--- src/rtl/ula_seq_pkg.sv ---
// ula_seq_pkg: shared FSM encoding and byte width for the byte-serial ALU front end
//   ula_seq_state_t : IDLE (accepting), RUN (one byte per cycle), DONE (result held)
//   BYTE_W          : width of the wrapped ALU slice
package ula_seq_pkg;
  typedef enum logic [1:0] {IDLE, RUN, DONE} ula_seq_state_t;
  localparam int BYTE_W = 8;
endpackage

--- src/rtl/ula_8bits.sv ---
// ula_8bits: combinational 74181-style ALU slice, active-high data, active-low carries
//   a, b   : operand bytes        s : function select    m : 1 logic, 0 arithmetic
//   c_in   : carry in (0 = carry) f : result             c_out : carry out (0 = carry)
//   a_eq_b : high when f is all ones
module ula_8bits
  import ula_seq_pkg::*;
(
  input  logic [BYTE_W-1:0] a,
  input  logic [BYTE_W-1:0] b,
  input  logic [3:0]        s,
  input  logic              m,
  input  logic              c_in,
  output logic [BYTE_W-1:0] f,
  output logic              c_out,
  output logic              a_eq_b
);
  logic [BYTE_W-1:0] w_p, w_g;
  logic [BYTE_W:0]   w_sum;
  // Arithmetic is always w_p plus w_g; w_g is a subset of w_p, so their
  // bitwise XNOR is exactly the 74181 logic-mode output.
  assign w_p    = a | (b & {BYTE_W{s[0]}}) | (~b & {BYTE_W{s[1]}});
  assign w_g    = (a & ~b & {BYTE_W{s[2]}}) | (a & b & {BYTE_W{s[3]}});
  assign w_sum  = {1'b0, w_p} + {1'b0, w_g} + {{BYTE_W{1'b0}}, ~c_in};
  assign f      = m ? ~(w_p ^ w_g) : w_sum[BYTE_W-1:0];
  // Carry propagates regardless of mode so chained slices behave like real parts.
  assign c_out  = ~w_sum[BYTE_W];
  assign a_eq_b = &f;
endmodule

--- src/rtl/ula_16bits_seq.sv ---
// ula_16bits_seq: byte-serial wide-operand front end driving one ula_8bits, LSB first
//   in_valid/in_ready   : operation handshake (a, b, s, m, c_in latched on accept)
//   out_valid/out_ready : result handshake (f, c_out, a_eq_b valid and stable in DONE)
//   busy                : high while bytes are being processed
module ula_16bits_seq
  import ula_seq_pkg::*;
#(
  parameter int N_BYTES = 2
) (
  input  logic                      clk,
  input  logic                      rst_n,
  input  logic                      in_valid,
  output logic                      in_ready,
  input  logic [BYTE_W*N_BYTES-1:0] a,
  input  logic [BYTE_W*N_BYTES-1:0] b,
  input  logic [3:0]                s,
  input  logic                      m,
  input  logic                      c_in,
  output logic                      out_valid,
  input  logic                      out_ready,
  output logic [BYTE_W*N_BYTES-1:0] f,
  output logic                      c_out,
  output logic                      a_eq_b,
  output logic                      busy
);
  localparam int W  = BYTE_W * N_BYTES;
  localparam int IW = N_BYTES > 1 ? $clog2(N_BYTES) : 1;
  localparam logic [IW-1:0] LAST = IW'(N_BYTES - 1);
  ula_seq_state_t    r_state;
  logic [W-1:0]      r_a, r_b, r_f;
  logic [3:0]        r_s;
  logic              r_m, r_cy, r_eq;
  logic [IW-1:0]     r_idx;
  logic [BYTE_W-1:0] w_a, w_b, w_f;
  logic              w_c, w_eq;
  assign w_a = r_a[r_idx*BYTE_W +: BYTE_W];
  assign w_b = r_b[r_idx*BYTE_W +: BYTE_W];
  ula_8bits u_alu (
    .a      (w_a),
    .b      (w_b),
    .s      (r_s),
    .m      (r_m),
    .c_in   (r_cy),
    .f      (w_f),
    .c_out  (w_c),
    .a_eq_b (w_eq)
  );
  always_ff @(posedge clk or negedge rst_n) begin
    if (!rst_n) begin
      r_state <= IDLE;
      r_a     <= '0;
      r_b     <= '0;
      r_f     <= '0;
      r_s     <= '0;
      r_m     <= 1'b0;
      r_cy    <= 1'b0;
      r_eq    <= 1'b0;
      r_idx   <= '0;
    end else begin
      case (r_state)
        IDLE: if (in_valid) begin
          r_a     <= a;
          r_b     <= b;
          r_s     <= s;
          r_m     <= m;
          r_cy    <= c_in;
          r_eq    <= 1'b1;
          r_idx   <= '0;
          r_state <= RUN;
        end
        RUN: begin
          r_f[r_idx*BYTE_W +: BYTE_W] <= w_f;
          r_cy <= w_c;
          r_eq <= r_eq & w_eq;
          // Hold the index on the last byte so it never wraps.
          if (r_idx == LAST) r_state <= DONE;
          else r_idx <= r_idx + 1'b1;
        end
        DONE: if (out_ready) r_state <= IDLE;
        default: r_state <= IDLE;
      endcase
    end
  end
  assign in_ready  = r_state == IDLE;
  assign busy      = r_state == RUN;
  assign out_valid = r_state == DONE;
  assign f         = out_valid ? r_f : '0;
  assign c_out     = out_valid & r_cy;
  assign a_eq_b    = out_valid & r_eq;
endmodule
--- config.mk ---
export PLATFORM = asap7
export DESIGN_NAME = ula_16bits_seq
export DESIGN_NICKNAME = d
export VERILOG_FILES = /design/src/rtl/ula_seq_pkg.sv /design/src/rtl/ula_8bits.sv /design/src/rtl/ula_16bits_seq.sv
export SDC_FILE = /design/constraint.sdc
export NUM_CORES = 1
export LEC_CHECK = 0
export BUFFER_PORTS_ARGS = -buffer_cell BUFx2_ASAP7_75t_R
export CORE_ASPECT_RATIO = 0.75
export CORE_MARGIN = 1
export CORE_UTILIZATION = 25
export CORNER = WC
export DETAILED_ROUTE_END_ITERATION = 8
export MAX_ROUTING_LAYER = M5
export PLACE_DENSITY = 0.52
export SLEW_MARGIN = 20
export SYNTH_ARGS = -nofsm -noshare
export SYNTH_HDL_FRONTEND = slang
export SYNTH_SLANG_ARGS = --single-unit
--- constraint.sdc ---
# times in ps, capacitances in fF
create_clock -name clk -period 1390 [get_ports clk]
set_clock_uncertainty 15 [all_clocks]
set_input_delay 0 -clock clk [delete_from_list [all_inputs] [get_ports clk]]
set_output_delay 0 -clock clk [all_outputs]
set_load 0.5 [all_outputs]
# ---- Yosys cells after proc, flatten, opt, wreduce, memory -nomap -nowiden
# Cells that the tools add are included.
dict set report totals {
  regBits 58
}
dict set report classes {
  n_addsub 4
  n_eq_ne 5
  shift 4
  mux 14
  bitwise_logic 17
  n_reduce_logical 6
}
# cell n
set op_table {}
lappend op_table {{AND 8 bit} 6}
lappend op_table {{negator 4 -> 34 bit} 1}
lappend op_table {{variable shift 8 x 34 -> 16 bit, first input constant} 1}
lappend op_table {{indexed part select 8 x 34 -> 16 bit} 1}
lappend op_table {{indexed part select 16 x 5 -> 8 bit} 2}
lappend op_table {{bitwise OR 8 bit} 3}
lappend op_table {{bitwise mux 16 bit} 1}
lappend op_table {{2-to-1 mux 16 bit} 1}
lappend op_table {{inverter 8 bit} 2}
lappend op_table {{adder 8 x 8 -> 9 bit} 1}
lappend op_table {{adder 9 x 1 -> 9 bit} 1}
lappend op_table {{2-to-1 mux 8 bit} 1}
lappend op_table {{AND reduction 8 bit} 1}
lappend op_table {{XOR 8 bit} 1}
lappend op_table {{2-to-1 mux 2 bit} 3}
lappend op_table {{one-hot mux 1 bit (2 select lines)} 3}
lappend op_table {{one-hot mux 2 bit (3 select lines)} 1}
lappend op_table {{2-to-1 mux 1 bit} 4}
lappend op_table {{!= test 2 x 1 -> 1 bit, second input constant} 2}
lappend op_table {{AND reduction 2 bit} 2}
lappend op_table {{AND 1 bit} 3}
lappend op_table {{AND reduction 3 bit} 1}
lappend op_table {{== test 2 x 1 -> 1 bit, second input constant} 1}
lappend op_table {{== test 2 bit, second input constant} 1}
lappend op_table {{other kinds (5)} 6}

# ---- Logic depth before layout (Yosys ltp)
dict set report depth {
  word_depth 11
  mapped_depth 12
}

# ---- Hierarchy
# Synthesis repeated with hierarchy kept, for this count alone.
dict set report hier_totals {
  hier_cells 416
  hier_area_um2 55.943
}
# mod n_inst cells_each area_per_inst_um2 seq_area_each_um2
set modules_own_cells {}
lappend modules_own_cells {ula_16bits_seq 1 284 42.646 21.987}
lappend modules_own_cells {ula_8bits 1 132 13.297 0.000}

# ---- Worst setup path after synthesis
# OpenSTA, ideal clock, no wires.
dict set report synth_path {
  path_type {reg2reg}
  from {reg r_idx}
  to {reg r_eq}
  t_arrival_ps 567.2
  required_time_ps 1342.0
  setup_slack_ps 774.8
  path_stages_with_launch 12
  path_buffers 2
  period_less_slack_ps 615.2
  cell_sequence {DFFASRHQNx1 BUFx12f AND2x2 AO21x1 AO22x1 OA211x2 OA31x2 XOR2x2 AND5x1 AO31x2 OA211x2 BUFx3}
}
dict set report synth_between {
  elab_chain_len 11
  elab_cells_between_ends 20
}
# item line_no
set synth_rtl {}
lappend synth_rtl {{from (decl)} ula_16bits_seq.sv:33} ;# logic [IW-1:0] r_idx;
lappend synth_rtl {{from (signal assigned)} ula_16bits_seq.sv:77} ;# else r_idx <= r_idx + 1'b1;
lappend synth_rtl {{indexed part select 16 x 5 -> 8 bit} ula_16bits_seq.sv:37} ;# assign w_b = r_b[r_idx*BYTE_W +: BYTE_W];
lappend synth_rtl {{inverter 8 bit} {ula_8bits.sv:21, ula_8bits.sv:22}}
lappend synth_rtl {{AND 8 bit (2 in series)} ula_8bits.sv:22} ;# assign w_g = (a & ~b & {BYTE_W{s[2]}}) | (a & b & {BYTE_W{s[3]}});
lappend synth_rtl {{bitwise OR 8 bit} ula_8bits.sv:22}
lappend synth_rtl {{adder 8 x 8 -> 9 bit or XOR 8 bit (tied branches)} {ula_8bits.sv:23, ula_8bits.sv:24}}
lappend synth_rtl {{adder 9 x 1 -> 9 bit or inverter 8 bit (tied branches)} {ula_8bits.sv:23, ula_8bits.sv:24}}
lappend synth_rtl {{2-to-1 mux 8 bit (*)} ula_8bits.sv:24} ;# assign f = m ? ~(w_p ^ w_g) : w_sum[BYTE_W-1:0];
lappend synth_rtl {{AND reduction 8 bit (*)} ula_8bits.sv:27} ;# assign a_eq_b = &f;
lappend synth_rtl {{AND 1 bit (*)} ula_16bits_seq.sv:74} ;# r_eq <= r_eq & w_eq;
lappend synth_rtl {{one-hot mux 1 bit (2 select lines) (*)} ula_16bits_seq.sv:60} ;# case (r_state)
lappend synth_rtl {{to (signal assigned)} ula_16bits_seq.sv:74}
lappend synth_rtl {{to (decl)} ula_16bits_seq.sv:32} ;# logic r_m, r_cy, r_eq;
# Mark *: on every way between the ends. The rest lies on a longest branch, timed or not.
# A chain may end at the register's enable or synchronous reset.

# ---- Worst setup path after layout
# Same ends and word-level chain as after synthesis.

==> metrics <==
capturing element type of the critical path register; H-Tree Depth 3; Leak Pwr 717 nW; Placer Congestion 0.644; synth top area cells DFFASRHQNx1, AO21x1, NOR2x1; max cap viols 0; antenna-violating nets left 0; # setup viols final 0; TritonCTS Buffers 9; Multi-input gate area 27.7 µm²; All-Layer GR Usage 7.30%; Final TNS setup 0 ps; Fmax 1330 MHz; Worst R2R Start r_idx; Hold Path Sink r_cy; WHS Path Cells 6; Diodes inserted 0; CTS tree done; Core ar. 208 µm²; Req. time, crit path 1439 ps; vias in the first global route 4068; Mapped Cells 370; drt pass-1 iters 2; # clock sinks 58; Worst path max stage delay 122 ps; post-place setup slack 647 ps; count leader, synth AO21x1; Cell Rows 46; cell area after synthesis 52.7 µm²; Fin. Hold Viols 0; via/cell ratio 5.87; Die Ht 14.6 µm; CTS root buf BUFx4; CP arrival 799 ps; Slew Limit Headroom 26.9%; clock-pin slew on the worst setup and hold paths 31 ps; status finished clean; Clk Latency, worst-skew pair 92 ps; M4 WL 77 µm; HPWL after DPL 878 µm; first-pass GRT wire length 1950 µm; synthesized flop and latch total 58; ratio of cells with drive above 1 in the final layout 47.7%; R2R setup slack 640 ps; Die Wd 18.8 µm; R2R cell count 10; Hold Path Class in2reg; IO Count 63; peak supply drop 1.48 mV; Yosys warning count 1; die footprint 274 µm²; filler cell count 1012; Clock Path Buffers 2; final period utilization 53.9%; startpoint types register; Slew Limit Fails 0; Post-synth top cells AO21x1, NOR2x1, DFFASRHQNx1; Synth top area share 41.7%; wire per inst 1.67 µm; postcts setup bufs 0; Worst Path Max Fanout 36; ys flop type DFFASRHQNx1; IO Port Bufs 62; area leader, netlist DFFASRHQNx1; Final WS setup 640 ps; slowest stage cell, crit path BUFx2; Starting Density 25.4%; largest net degree at the start of global routing 76; DRC viols 0; Post-Route WL 1240 µm; routed via count 4356; Pwr Density 4650 mW/mm²; mean post-synth cell area 0.142 µm²; min Tclk post-route 750 ps; DR WL M3 556 µm; nets 688; grt total ovfl 0; initial DRC count 85; FFs w/ async S/R, synth 100%; register area 22.0 µm²; area grow syn2layout 42.0%; number of distinct library cells after synthesis 38; worst reg2reg endpoint r_eq; post-synthesis sequential area ratio 41.7%; M2 Routed Length 578 µm; CP Class reg2reg; Worst-Margin Slew 234 ps; RSZ-0062 raised after global routing false; critical path cell sequence BUFx2, INVx4, AO21x1, AO211x2, AO32x1, AO211x2, OA21x2, OA211x2, XOR2x2, OA211x2; hold_sp c_in
-- critical path: cells and delay by family (launching register included) --
kind | cells | cell delay, ps
xor gates and xnor gates | 1 | 56
AOI/OAI and AO/OA | 7 | 343
buffers and inverters | 2 | 198
DFF | 1 | 97
-- final cells by class --
cell class,count,area share (%)
Timing Repair Buffer,231,23.2
Tap cell,92,3.58
Clock inverter,4,0.429
Clock buffer,11,1.60
Multi-Input combinational cell,265,37.0
Inverter,23,1.40
Tie cell,58,3.39
Sequential cell,58,29.4
-- layout by cell type, fill, tap and decap left out, types with 2 or more instances in the layout --
cell type and n:
XOR2x2 5, DFFASRHQNx1 58, OA21x2 5, BUFx2 228, AOI21x1 13, AND3x1 8
TIEHIx1 58, INVx4 3, OAI21x1 8, NOR2x1 67, INVx3 2, AO21x1 70
AND2x2 18, INVx1 22, OR3x1 2, OA211x2 16, AOI211x1 7, AO211x2 7
XNOR2x2 2, BUFx4 9, NAND2x1 16, AO221x1 2, AOI22x1 2, BUFx16f 2
OR2x2 4
-- layer usage --
metal  share of wire, %  GRT usage [%]
M2                   47           14.0
M3                   45           10.1
M4                  6.2           2.03
M5                  2.3           1.34
M6                    0              -
M7                    0              -
-- timing repair --
| item | 4_1_cts | 5_1_grt |
|---|---|---|
| hold buffers | 118 | 45 |
| endpoints found under the hold margin | 68 | 41 |
| gates resized for setup | 0 | 0 |
-- worst max-delay path by stage --
stage	from	end	slack, ps
final	r_idx	r_eq	640
after global routing	r_idx	r_eq	619
after CTS	r_idx	r_eq	645
after detailed placement	r_idx	r_eq	647
after global placement	r_idx	r_eq	660
after floorplan	r_idx	r_eq	775
-- flip-flops by register name (all words and copies together) (netlist names) --
signal / flops
r_a: 16
r_b: 16
r_cy: 1
r_eq: 1
r_f: 16
r_idx: 1
r_m: 1
r_s: 4
r_state: 2
-- where the power goes --
| group | internal [mW] | switching [mW] | total, mW |
|---|---|---|---|
| logic | 0.120 | 0.109 | 0.230 |
| clock network | 0.0130 | 0.0147 | 0.0277 |
| registers | 0.0675 | 0.0232 | 0.0908 |
| total | 0.200 | 0.147 | 0.348 |
-- per-stage QoR --
step	util (%)	power, mW	cell area, µm²	std cells	hold WS (ps)
final	36.0	0.348	74.8	742	12.1
after global routing	36.0	0.365	74.8	742	8.89
after CTS	34.1	0.344	70.9	695	-71.5
after detailed placement	29.2	0.297	60.8	562	2.53
after global placement	29.2	0.295	60.8	562	3.18
after floorplan	-	0.273	55.2	427	-43.2
-- logic make-up (layout without fill, tap and decap cells) --
group | Yosys count | after routing | share of synthesized area (%)
AOI/OAI and AO/OA | 138 | 138 | 30.0
and+or+nand+nor | 120 | 120 | 20.4
DFF | 58 | 58 | 41.7
buffers and inverters | 46 | 269 | 5.72
xor gates and xnor gates | 7 | 7 | 2.13
other | 1 | 58 | 0.0830
(Power assumes the default switching activity.)
